==> config.mk <==
export PLATFORM = ihp-sg13g2
export DESIGN_NAME = fetch_unit
export DESIGN_NICKNAME = d
export VERILOG_FILES = /design/src/rtl/fetch_unit.sv
export SDC_FILE = /design/constraint.sdc
export NUM_CORES = 1
export LEC_CHECK = 0
export BUFFER_PORTS_ARGS = -buffer_cell sg13g2_buf_2
export CORE_ASPECT_RATIO = 1.5
export CORE_MARGIN = 22
export CORE_UTILIZATION = 57
export CTS_BUF_LIST = sg13g2_buf_8 sg13g2_buf_16
export DETAILED_ROUTE_END_ITERATION = 8
export PLACE_DENSITY = 0.8
export SYNTH_ARGS = -nofsm -noshare
export SYNTH_HDL_FRONTEND = slang
export SYNTH_SLANG_ARGS = --single-unit
export TNS_END_PERCENT = 20
==> constraint.sdc <==
create_clock -name CLK -period 3.21 [get_ports CLK]
set_input_delay 0.642 -clock CLK [delete_from_list [all_inputs] [get_ports CLK]]
set_output_delay 0.642 -clock CLK [all_outputs]
set_load 0.02 [all_outputs]
==> src/rtl/fetch_unit.sv <==
// LEGv8 instruction-fetch stage: owns the PC, issues one request at a time to
// a variable-latency instruction memory, and presents fetched words through
// the IF/ID register. A one-entry hold buffer absorbs a response that arrives
// while decode is stalled. Taken branches from decode redirect the PC and
// squash whatever was fetched down the wrong path.
module fetch_unit #(
  parameter logic [63:0] RESET_PC = 64'h0,
  parameter int          PC_STEP  = 4
) (
  input  logic        CLK,
  input  logic        Reset_L,
  output logic        IMemReq,
  output logic [63:0] IMemAddr,
  input  logic        IMemReady,
  input  logic [31:0] IMemData,
  input  logic        Stall,
  input  logic        BranchTaken,
  input  logic [63:0] BusImm,
  output logic [31:0] Instruction,
  output logic [63:0] InstrPC,
  output logic        InstrValid
);

  localparam logic [63:0] STEP = 64'(PC_STEP);

  // S_ISSUE: request in flight this cycle; S_WAIT: awaiting the response;
  // S_DRAIN: awaiting a wrong-path response to throw away;
  // S_HOLD: a response is parked in the hold buffer behind a stalled IF/ID.
  typedef enum logic [1:0] {
    S_ISSUE = 2'd0,
    S_WAIT  = 2'd1,
    S_DRAIN = 2'd2,
    S_HOLD  = 2'd3
  } state_t;

  state_t      state_q, state_d;
  logic [63:0] pc_q, pc_d;
  logic [31:0] instr_d;
  logic [63:0] instr_pc_d;
  logic        valid_d;
  logic [31:0] hold_instr_q, hold_instr_d;
  logic [63:0] hold_pc_q, hold_pc_d;

  logic        consume;
  logic        slot_free;
  logic        redirect;
  logic [63:0] target;

  // Handshake with decode and the branch target; the add wraps modulo 2^64.
  always_comb begin
    consume   = InstrValid & ~Stall;
    slot_free = ~InstrValid | consume;
    redirect  = consume & BranchTaken;
    target    = InstrPC + BusImm;
  end

  // Memory request decodes only registered state, so no input reaches it.
  always_comb begin
    IMemReq  = (state_q == S_ISSUE);
    IMemAddr = pc_q;
  end

  // Next-state, PC, IF/ID and hold-buffer update.
  always_comb begin
    // NOTE: every target gets a default first so no path leaves it unassigned,
    // which would otherwise infer a latch.
    state_d      = state_q;
    pc_d         = pc_q;
    instr_d      = Instruction;
    instr_pc_d   = InstrPC;
    valid_d      = InstrValid & ~consume;
    hold_instr_d = hold_instr_q;
    hold_pc_d    = hold_pc_q;

    unique case (state_q)
      S_ISSUE: begin
        if (redirect) begin
          // The request just issued is down the wrong path; drain it.
          pc_d    = target;
          state_d = S_DRAIN;
        end else begin
          state_d = S_WAIT;
        end
      end

      S_WAIT: begin
        if (redirect) begin
          pc_d    = target;
          state_d = IMemReady ? S_ISSUE : S_DRAIN;
        end else if (IMemReady) begin
          pc_d = pc_q + STEP;
          if (slot_free) begin
            instr_d    = IMemData;
            instr_pc_d = pc_q;
            valid_d    = 1'b1;
            state_d    = S_ISSUE;
          end else begin
            hold_instr_d = IMemData;
            hold_pc_d    = pc_q;
            state_d      = S_HOLD;
          end
        end
      end

      S_DRAIN: begin
        if (IMemReady) begin
          state_d = S_ISSUE;
        end
      end

      S_HOLD: begin
        if (redirect) begin
          hold_instr_d = '0;
          hold_pc_d    = '0;
          pc_d         = target;
          state_d      = S_ISSUE;
        end else if (slot_free) begin
          instr_d    = hold_instr_q;
          instr_pc_d = hold_pc_q;
          valid_d    = 1'b1;
          state_d    = S_ISSUE;
        end
      end

      default: state_d = S_ISSUE;
    endcase
  end

  // State, PC, IF/ID and hold-buffer registers with synchronous reset.
  always_ff @(posedge CLK) begin
    // NOTE: the hold buffer is a handful of flops rather than a RAM, so it is
    // cleared with everything else; reset takes priority over all inputs.
    if (!Reset_L) begin
      state_q      <= S_ISSUE;
      pc_q         <= RESET_PC;
      Instruction  <= '0;
      InstrPC      <= '0;
      InstrValid   <= 1'b0;
      hold_instr_q <= '0;
      hold_pc_q    <= '0;
    end else begin
      // NOTE: non-blocking assignments so every register sees the values from
      // before this edge, independent of statement order.
      state_q      <= state_d;
      pc_q         <= pc_d;
      Instruction  <= instr_d;
      InstrPC      <= instr_pc_d;
      InstrValid   <= valid_d;
      hold_instr_q <= hold_instr_d;
      hold_pc_q    <= hold_pc_d;
    end
  end

endmodule

# Yosys cells after proc, flatten, opt, wreduce, memory -nomap -nowiden
# Cells that the tools add are included.
totals:
  register_bits: 259
  wordCells: 78
  input_bits: 101
op_classes:
  n_reduce_logical: 8
  eq_ne: 14
  bitwise: 7
  add_sub_neg: 2
  n_mux: 40
ops:
  columns: ["operator", "n"]
  rows:
  - ["two-way mux 64 bit", 12]
  - ["case mux 64 bit (2 select lines)", 3]
  - ["two-way mux 32 bit", 9]
  - ["case mux 32 bit (2 select lines)", 2]
  - ["adder 64 x 3 -> 64 bit, second input constant", 1]
  - ["adder 64 bit", 1]
  - ["two-way mux 2 bit", 8]
  - ["!= test 2 bit, second input constant", 8]
  - ["case mux 2 bit (4 select lines)", 1]
  - ["!= test 3 bit, second input constant", 2]
  - ["AND reduction 3 bit", 2]
  - ["AND reduction 6 bit", 1]
  - ["AND reduction 5 bit", 1]
  - ["== test 2 bit, second input constant", 2]
  - ["two-way mux 1 bit", 4]
  - ["nonzero test 2 bit", 2]
  - ["AND 1 bit", 3]
  - ["inverter 1 bit", 3]
  - ["== test 2 x 1 -> 1 bit, second input constant", 1]
  - ["logical NOT 2 bit", 1]
  - ["!= test 2 x 1 -> 1 bit, second input constant", 1]
  - ["case mux 1 bit (2 select lines)", 1]
  - ["OR reduction 2 bit", 1]
  - ["bitwise OR 1 bit", 1]

# Longest topological paths before layout
# Gate-level depths: netlist (run 1).
depth:
  depth_word: 8
  ltp_mapped: 20

# Worst setup path before layout (run 1)
# OpenSTA, ideal clock, no wires.
synth_path:
  kind: "input to register"
  from: "in BusImm[29]"
  to: "reg pc_q[51], in the netlist IMemAddr[51]"
  path_slack_ns: 0.536
  required_time_ns: 3.072
  path_stages: 19
  arrival_ns: 2.537
  cell_sequence: "buf_4 xnor2_1 nor4_2 nand4_1 or3_1 nand4_1 o21ai_1 buf_4 o21ai_1 and2_1 buf_2 o21ai_1 and2_1 buf_4 nor2b_1 a21oi_2 a21o_1 xnor2_1 a221oi_1"
synth_between:
  elab_chain_len: 3
  elab_cells_between_ends: 4
  cone_classes: "add/sub (1); mux (3)"
synth_rtl:
  columns: ["item", "line_no", "rtl"]
  rows:
  - ["start, declared", "18", "input logic [63:0] BusImm,"]
  - ["adder 64 bit (*)", "54", "target = InstrPC + BusImm;"]
  - ["two-way mux 64 bit, on equally long branches", "87, 77, 112", null]
  - ["case mux 64 bit (2 select lines) (*)", "75", "unique case (state_q)"]
  - ["end signal, assigned", "145", "pc_q <= pc_d;"]
  - ["end, declared", "37", "logic [63:0] pc_q, pc_d;"]
# Every way passes the cells marked *; elsewhere a longest branch is shown, timed or not. The select of a mux whose other input is x is not followed.
# A chain may end at the register's enable or synchronous reset.

# Worst setup path in the final report (run 1)
layout_path:
  from: "in BusImm[17]"
  to: "reg pc_q[51], in the netlist IMemAddr[51]"
# Same word-level chain as after synthesis.

==> results of run 1 <==
flip-flops by register name (all words and copies together) (netlist names):
| signal | count |
|---|---|
| IMemAddr | 64 |
| InstrPC | 64 |
| InstrValid | 1 |
| Instruction | 32 |
| hold_instr_q | 32 |
| hold_pc_q | 64 |
| state_q | 2 |
per-stage QoR:
stage / total power, µW / util, % / hold WS, ns / instance area, µm² / setup slack, ns
global placement: 5870 / 63.2 / 0.291 / 35000 / 0.0590
floorplan: 5530 / - / 0.283 / 33700 / 0.536
finish: 9210 / 67.3 / 0.301 / 37200 / 0.240
detailed placement: 5900 / 63.2 / 0.296 / 35000 / -0.0243
global route: 9470 / 67.3 / 0.313 / 37200 / 0.0460
CTS: 9210 / 67.3 / 0.302 / 37200 / 0.271
per-layer routing:
layer   GRT usage (%)  routed length (µm)  vias up
Metal2           31.6               38800     7867
Metal1              -                   -     8808
Metal5              0                  42        -
Metal3           17.3               30300      738
Metal4          0.307                4810        8
kinds of logic (layout without fill, tap and decap cells):
group           Yosys count  after routing  share of synthesized area, %
simple gates           1090           1090                          28.0
other cells               1            259                        0.0228
compound gates          571            571                          17.4
mux                       4              4                         0.228
xor+xnor                125            125                          5.71
buf+inv                 354            551                          8.78
flops                   259            259                          39.9
worst paths after layout:
kind	start	end	slack (ns)	cells after the start
setup / recovery	BusImm[17]	IMemAddr[51]	0.24	16
hold / removal	hold_pc_q[56]	hold_pc_q[56]	0.30	2
setup reg to reg	InstrPC[17]	IMemAddr[51]	0.45	15
hold reg to reg	hold_pc_q[56]	hold_pc_q[56]	0.30	2
worst max-delay path, stage by stage:
cell and delay [ns]:
buf_2 0.08, a22oi_1 0.12, o21ai_1 0.12, a221oi_1 0.31, or3_1 0.17, nand4_1 0.19
o21ai_1 0.37, o21ai_1 0.20, and2_1 0.14, o21ai_1 0.09, and2_1 0.13, nand2b_1 0.08
a21oi_2 0.10, a21o_1 0.13, xnor2_1 0.07, a221oi_1 0.15
cell type report:
| type | count | share of cell area (%) |
|---|---|---|
| sequential | 259 | 34.1 |
| clock buffer | 50 | 6.09 |
| multi-input combinational | 1790 | 43.8 |
| timing repair buffer | 463 | 10.4 |
| tie | 259 | 5.05 |
| inverter | 38 | 0.556 |
report_power, final:
part | switching [µW] | internal (µW) | total [µW]
combinational | 733 | 428 | 1160
clock | 1060 | 2260 | 3330
sequential | 147 | 4580 | 4730
cells in the final DEF, fill, tap and decap left out, types with 2 or more instances in the layout:
cell type and instances:
or2_1 23, nand2_1 290, nand2b_1 13, tiehi 259
nor3_1 39, or4_1 2, o21ai_1 269, buf_1 192
nor2_2 2, and4_1 6, dfrbpq_1 259, nor4_2 6
nor4_1 10, a21oi_1 196, nand3b_1 17, xnor2_1 80
inv_1 38, a21o_1 25, nand4_1 16, a22oi_1 53
a221oi_1 23, mux2_1 4, and3_1 15, buf_2 269
nor2_1 442, nor2b_1 20, buf_16 50, and2_2 2
and2_1 39, a21oi_2 5, or3_1 10, nand3_1 135
xor2_1 45
==> results.json, run 1 <==
{
  "yosysWarnings": 1,
  "portBuffers": 262,
  "grt_use_total_pct": 11.9,
  "outcome": "complete, no violations",
  "dieWidth_um": 237,
  "seqCellArea_um2": 12700,
  "synth_common_cells": "442 x nor2_1, 290 x nand2_1, 270 x buf_1",
  "dieArea_um2": 78900,
  "clockRootBuffer": "buf_16",
  "ios": 263,
  "n_antenna_cell": 0,
  "gp_congestion": 0.549,
  "cts_max_path_buffers": 3,
  "multiInputGateArea_um2": 16300,
  "rsz0062_at_grt": "no",
  "power_density_nw_per_um2": 247,
  "cts_made_buffers": 42,
  "vias": 17400,
  "ctsResizeCount": 0,
  "syn_area_per_cell_um2": 13.2,
  "nFillCells": 2885,
  "maxCapViolations": 0,
  "finalCriticalPeriod_ns": 2.97,
  "wirelength_um": 74000,
  "ctsHtreeMaxLevel": 3,
  "netlist_instances": 2404,
  "path_class": "input pin to register",
  "period_share_pct": 92.5,
  "worst_pin_slew_ns": 0.442,
  "yosysMostFrequentCell": "nor2_1",
  "relSlewSlack_pct": 82.4,
  "timing.fmax_mhz": 337,
  "synthesis.area_um2": 31800,
  "hold_viol_final": 0,
  "clock_sinks": 259,
  "timing.critical_path.fanout_max": 5,
  "grt_pass1_wl_um": 111000,
  "cp.arrival_ns": 3.10,
  "finalSetupViolCount": 0,
  "clk_latency_ns": 0.27,
  "start_util_pct": 57.5,
  "postCtsSetupBuffers": 0,
  "drive_gt1_share_pct": 11.9,
  "ant_nets": 0,
  "worst_hold_path_type": "register to register",
  "final_nets": 2954,
  "drt_iter0_drc": 1379,
  "dr.pass1.iters": 5,
  "tap-cell-count": 0,
  "grt_pass1_vias": 16400,
  "drc": 0,
  "syn2layout_area_growth_pct": 17.1,
  "ctsHoldBuffers": 0,
  "vdd_ir_drop_max_uv": 4700,
  "setup_tns_ns": 0,
  "synthTopCellsByArea": "dfrbpq_1 40%, nor2_1 10%, o21ai_1 7.7%, nand2_1 6.6%, buf_1 6.2%",
  "antenna_found_initial": 0,
  "crit_required_ns": 3.34,
  "stdcell_count": 2859,
  "total_leakage_power_uw": 1.31,
  "tritoncts": "done",
  "fin_worst_skew_ns": 0.00710,
  "dpl.cell_count": 2809,
  "gr-total-overflow": 0,
  "yosysTopAreaCellShare_pct": 39.9,
  "hpwlAfterDp_um": 59600,
  "critPathCaptureType": "register",
  "synth.distinct_cells": 37,
  "synth_area_leader_cell": "dfrbpq_1",
  "drv_fanout": 0,
  "synth_ff_type": "dfrbpq_1",
  "slew_viol_final": 0,
  "ys_seq_area_share_pct": 39.9,
  "yosys_register_bits": 259,
  "drt-wirelength-per-cell_um": 25.9,
  "fp.coreArea_um2": 55300,
  "via_per_inst": 6.09,
  "path_clk_slew_ns": 0.03,
  "num_rows": 76,
  "grt_max_degree": 9,
  "critPathLaunchType": "input pin",
  "die_h_um": 333
}
Note: power is estimated with default switching activity, not from simulation.
==> run 2: changes to the inputs <==
--- a/config.mk
+++ b/config.mk
@@ -10,6 +10,6 @@
 export CORE_MARGIN = 22
-export CORE_UTILIZATION = 57
+export CORE_UTILIZATION = 35
 export CTS_BUF_LIST = sg13g2_buf_8 sg13g2_buf_16
 export DETAILED_ROUTE_END_ITERATION = 8
-export PLACE_DENSITY = 0.8
+export MAX_ROUTING_LAYER = Metal4
 export SYNTH_ARGS = -nofsm -noshare
==> constraint.sdc (replaced) <==
create_clock -name CLK -period 3.21 [get_ports CLK]
set_input_delay 0.1605 -clock CLK [delete_from_list [all_inputs] [get_ports CLK]]
set_output_delay 0.1605 -clock CLK [all_outputs]
set_load 0.02 [all_outputs]
==> run 2 against run 1 <==
  * Count of clock-buffer cells in the layout did not move
  * Register-to-register slack got worse by 0.04 ns
  * Clock power barely moved
  * Sequential cell count did not move
  * Non-clock buffer count fell by 8
  * Die area rose by 52%
  * Design area barely moved
  * Hold slack got worse by 0.18 ns
  * Critical path depth fell by 1
  * Critical endpoint unchanged
==> results.json, run 2 (same netlist as run 1, synthesis figures left out) <==
{
  "metal4WireLength_um": 2990,
  "finalSetupViolCount": 0,
  "reg2reg_from": "InstrPC[18]",
  "power_density_nw_per_um2": 249,
  "ctsHoldBuffers": 0,
  "r2r_cells": 15,
  "grt_pass1_wl_um": 119000,
  "path_clk_slew_ns": 0.03,
  "start_util_pct": 35.3,
  "die_h_um": 413,
  "startpoint": "InstrPC[18]",
  "vias": 17100,
  "crit_required_ns": 3.35,
  "grt_pass1_vias": 16700,
  "total_leakage_power_uw": 3.45,
  "dr_wl_metal3_um": 36400,
  "finalCriticalPeriod_ns": 2.80,
  "path_class": "register to register",
  "timing.fmax_mhz": 358,
  "gr-total-overflow": 0,
  "cts_made_buffers": 42,
  "drive_gt1_share_pct": 12.0,
  "slew_viol_final": 0,
  "tritoncts": "done",
  "r2r_slack_ns": 0.41,
  "r2r-end": "IMemAddr[51]",
  "drc": 0,
  "relSlewSlack_pct": 74.0,
  "dr.pass1.iters": 4,
  "worst_hold_path_type": "input pin to register",
  "critPathCaptureType": "register",
  "timing.critical_path.fanout_max": 7,
  "mostFrequentLayoutCell": "nor2_1",
  "tap-cell-count": 0,
  "grt_max_degree": 9,
  "hold_viol_final": 0,
  "wl_metal2_um": 41200,
  "n_antenna_cell": 0,
  "portBuffers": 262,
  "fp.coreArea_um2": 90100,
  "vdd_ir_drop_max_uv": 11800,
  "grt_use_total_pct": 11.9,
  "clockRootBuffer": "buf_16",
  "hpwlAfterDp_um": 65800,
  "antenna_found_initial": 0,
  "final_cell_mix": "442 x nor2_1, 290 x nand2_1, 272 x buf_2",
  "fin_worst_skew_ns": 0.0111,
  "num_rows": 97,
  "drv_fanout": 0,
  "rsz0062_at_grt": "no",
  "wirelength_um": 80600,
  "fin_ws_ns": 0.414,
  "critPathLaunchType": "register",
  "ios": 263,
  "outcome": "complete, no violations",
  "drt_iter0_drc": 952,
  "dieArea_um2": 120000,
  "via_per_inst": 6.00,
  "crit_path_end": "IMemAddr[51]",
  "clk_latency_ns": 0.28,
  "ctsHtreeMaxLevel": 3,
  "setup_tns_ns": 0,
  "ant_nets": 0,
  "total_power_uw": 9250,
  "maxCapViolations": 0,
  "dieWidth_um": 290,
  "cp.arrival_ns": 2.94,
  "gp_congestion": 0.700,
  "worst_pin_slew_ns": 0.651,
  "clock_sinks": 259,
  "drt-wirelength-per-cell_um": 28.3,
  "final_nets": 2946,
  "syn2layout_area_growth_pct": 17.0,
  "period_share_pct": 87.1,
  "pre_cts_slack_ns": 0.215,
  "cts_max_path_buffers": 3
}
run 2: per-stage QoR:
| stage | util [%] | hold WS (ns) | instance area [µm²] | std cells |
|---|---|---|---|---|
| after floorplan | - | 0.283 | 33700 | 2662 |
| after global placement | 38.8 | 0.291 | 34900 | 2800 |
| after detailed placement | 38.8 | 0.297 | 34900 | 2800 |
| after global routing | 41.3 | 0.0796 | 37200 | 2851 |
| final | 41.3 | 0.120 | 37200 | 2851 |
| after CTS | 41.3 | 0.0688 | 37200 | 2850 |
run 2: critical path, cell delays in order (launching register included):
cell      delay (ns)
dfrbpq_1        0.25
xnor2_1         0.17
nor4_2          0.27
nand4_1         0.36
or2_1           0.20
a21oi_2         0.11
o21ai_1         0.21
o21ai_1         0.21
and2_1          0.16
o21ai_1         0.06
and2_1          0.11
nand2b_1        0.07
a21oi_2         0.08
a21o_1          0.14
xnor2_1         0.10
a221oi_1        0.14
run 2: report_power, final:
group / switching, µW / internal, µW / total (µW)
Combinational: 743 / 428 / 1170
Sequential: 148 / 4580 / 4730
Clock: 1090 / 2260 / 3360
run 2: layout make-up:
cell class | instances | area, µm²
clock buffer | 50 | 2270
sequential | 259 | 12700
tie | 259 | 1880
multi-input combinational | 1790 | 16300
fill | 5775 | 52900
inverter | 38 | 207
timing repair buffer | 455 | 3860
run 2: per-layer routing:
layer | global-route usage, % | share of wire, %
Metal4 | 0.358 | 3.7
Metal3 | 14.0 | 45
Metal2 | 21.0 | 51
Metal5 | - | 0
run 2: worst min path at each step:
| stage | start | endpoint | slack, ns | cells after the start |
|---|---|---|---|---|
| CTS | IMemData[3] | hold_instr_q[3] | 0.07 | 5 |
| finish | Reset_L | state_q[1] | 0.12 | 3 |
| global route | Reset_L | state_q[1] | 0.08 | 3 |
| global placement | hold_pc_q[18] | hold_pc_q[18] | 0.29 | 2 |
| floorplan | hold_instr_q[0] | hold_instr_q[0] | 0.28 | 2 |
| detailed placement | hold_pc_q[54] | hold_pc_q[54] | 0.30 | 2 |
run 2: repair_timing:
action | 4_1_cts | 5_1_grt
resized for setup | 0 | 0
setup buffers | 0 | 1
setup endpoints to repair | 0 | 1
==> run 3: changes to the inputs <==
CELL_PAD_IN_SITES_DETAIL_PLACEMENT = 0   (was default)
CELL_PAD_IN_SITES_GLOBAL_PLACEMENT = 1   (was default)
PLACE_DENSITY_LB_ADDON = 0.1   (was default)
clock period = 3.4 ns   (was 3.21 ns; I/O delays follow)
==> run 3 against run 2 <==
  * Clock skew is 0.0034 ns lower
  * Design area is 0.42% lower
  * Via count is 2.7% lower
  * Critical path depth stayed put
  * Combinational power is 6% lower
  * Sequential cell count stayed put
  * Fmax is 4.5% lower
  * Sequential share of layout area is 0.15 points higher
==> results.json, run 3 (same netlist as run 1, synthesis figures left out) <==
{
  "outcome": "complete, no violations",
  "reg2reg_from": "InstrPC[11]",
  "clk_latency_ns": 0.28,
  "grt_max_degree": 9,
  "startpoint": "InstrPC[11]",
  "wirelength_um": 83300,
  "fin_ws_ns": 0.473,
  "n_antenna_cell": 0,
  "hpwlAfterDp_um": 67900,
  "crit_chain": "xnor2_1 > nor4_1 > o21ai_1 > a21o_1 > o21ai_1 > nand2_1 > nand4_1 > a22oi_1 > a221oi_1 > a21oi_2 > o21ai_1 > nor2_2 > mux2_1 > and3_1 > o21ai_1",
  "setup_tns_ns": 0,
  "dr.pass1.iters": 5,
  "cts_max_path_buffers": 3,
  "slowest_delay_ns": 0.42,
  "cp_top_family": "compound AO/OA/AOI/OAI gates",
  "drt_iter0_drc": 802,
  "syn2layout_area_growth_pct": 16.5,
  "rsz0062_at_grt": "no",
  "p_switching_uw": 1890,
  "via_per_inst": 5.86,
  "final_cell_mix": "442 x nor2_1, 290 x nand2_1, 269 x o21ai_1",
  "mostFrequentLayoutCell": "nor2_1",
  "die_h_um": 413,
  "relSlewSlack_pct": 77.6,
  "start_util_pct": 35.3,
  "num_rows": 97,
  "worst_pin_slew_ns": 0.561,
  "period_share_pct": 86.1,
  "timing.critical_path.fanout_max": 7,
  "pwr-share-clk_pct": 36.4,
  "finalCriticalPeriod_ns": 2.93,
  "clockRootBuffer": "buf_16",
  "p_comb_share_pct": 12.6,
  "switching_share_pct": 21.6,
  "placed_area_um2": 34800,
  "seqPwrFrac_pct": 51.0,
  "drt-wirelength-per-cell_um": 29.3,
  "clock_sinks": 259,
  "p_int_uw": 6850,
  "post-route-cell-area_um2": 37000,
  "cp.arrival_ns": 3.05,
  "total_leakage_power_uw": 3.43,
  "slew_viol_final": 0,
  "vdd_ir_drop_max_uv": 5650,
  "stdcell_count": 2840,
  "tap-cell-count": 0,
  "grt_pass1_wl_um": 123000,
  "dieArea_um2": 120000,
  "grt_use_total_pct": 12.4,
  "drc": 0,
  "cts_made_buffers": 42,
  "gp_congestion": 0.700,
  "antenna_found_initial": 0,
  "dieWidth_um": 290,
  "critPathSlowestCell": "nand4_1",
  "fp.coreArea_um2": 90100,
  "path_clk_slew_ns": 0.02,
  "crit_buf_inv": 0,
  "drv_fanout": 0,
  "min_from": "IMemData[0]",
  "power_density_nw_per_um2": 236,
  "crit_required_ns": 3.52,
  "ctsHtreeMaxLevel": 3,
  "path_class": "register to register",
  "tritoncts": "done",
  "pre_cts_slack_ns": 0.440,
  "ctsHoldBuffers": 0,
  "portBuffers": 262,
  "maxCapViolations": 0,
  "critPathCaptureType": "register",
  "worst_hold_path_type": "input pin to register",
  "ctsResizeCount": 0,
  "finalSetupViolCount": 0,
  "nFillCells": 5912,
  "hold_viol_final": 0,
  "ant_nets": 0,
  "postCtsSetupBuffers": 0,
  "gr-total-overflow": 0,
  "seqCellArea_um2": 12700,
  "ios": 263,
  "crit_top_cell": "o21ai_1",
  "critPathLaunchType": "register",
  "grt_pass1_vias": 16800,
  "vias": 16700,
  "timing.fmax_mhz": 342,
  "fin_worst_skew_ns": 0.00768,
  "multiInputGateArea_um2": 16300,
  "final_nets": 2935,
  "dpl.cell_count": 2790,
  "drive_gt1_share_pct": 11.7
}
run 3: cell types whose count changed in the layout (fill, tap and decap cells not counted):
cell / change
buf_8: -1
buf_4: -1
buf_1: +1
buf_2: -9
buf_16: -1
run 3: power by group through the flow:
stage	Sequential [µW]	Clock, µW	Combinational (µW)
after global placement	4500	0	1110
after CTS	4470	3220	1120
final	4470	3180	1100
after floorplan	4480	0	742
after detailed placement	4500	0	1110
after global routing	4490	3330	1240
run 3: worst reg2reg max path: cells and delay by family (launching register included):
kind / cells / stage delay, ns
XOR/XNOR: 1 / 0.20
AO/OA/AOI/OAI: 8 / 1.37
multiplexers: 1 / 0.17
flip-flops: 1 / 0.26
AND/OR/NAND/NOR: 5 / 0.79
run 3: final timing paths:
kind	to	slack, ns	cells after the start
max	IMemAddr[62]	0.47	15
min	hold_instr_q[0]	0.14	5
max reg2reg	IMemAddr[62]	0.47	15
min reg2reg	hold_pc_q[7]	0.30	2
run 3: metrics by stage:
| stage | total power, µW | hold slack [ns] | utilization [%] |
|---|---|---|---|
| 2_1_floorplan | 5220 | 0.283 | - |
| 3_3_place_gp | 5610 | 0.292 | 38.6 |
| 3_5_place_dp | 5610 | 0.295 | 38.6 |
| 4_1_cts | 8810 | 0.0779 | 41.1 |
| 5_1_grt | 9060 | 0.0957 | 41.1 |
| 6_report | 8750 | 0.140 | 41.1 |
run 3: routing by layer:
layer	wire length, µm	up-vias	track usage, %
Metal1	-	8767	-
Metal2	44400	7605	22.5
Metal4	1930	0	0
Metal5	0	-	-
Metal3	36900	278	14.1
run 3: final cells by class:
cell class	count	area share (%)
Clock buffer	50	6.12
Inverter	38	0.558
Multi-Input combinational cell	1790	44.0
Sequential cell	259	34.2
Tie cell	259	5.07
Timing Repair Buffer	444	9.99
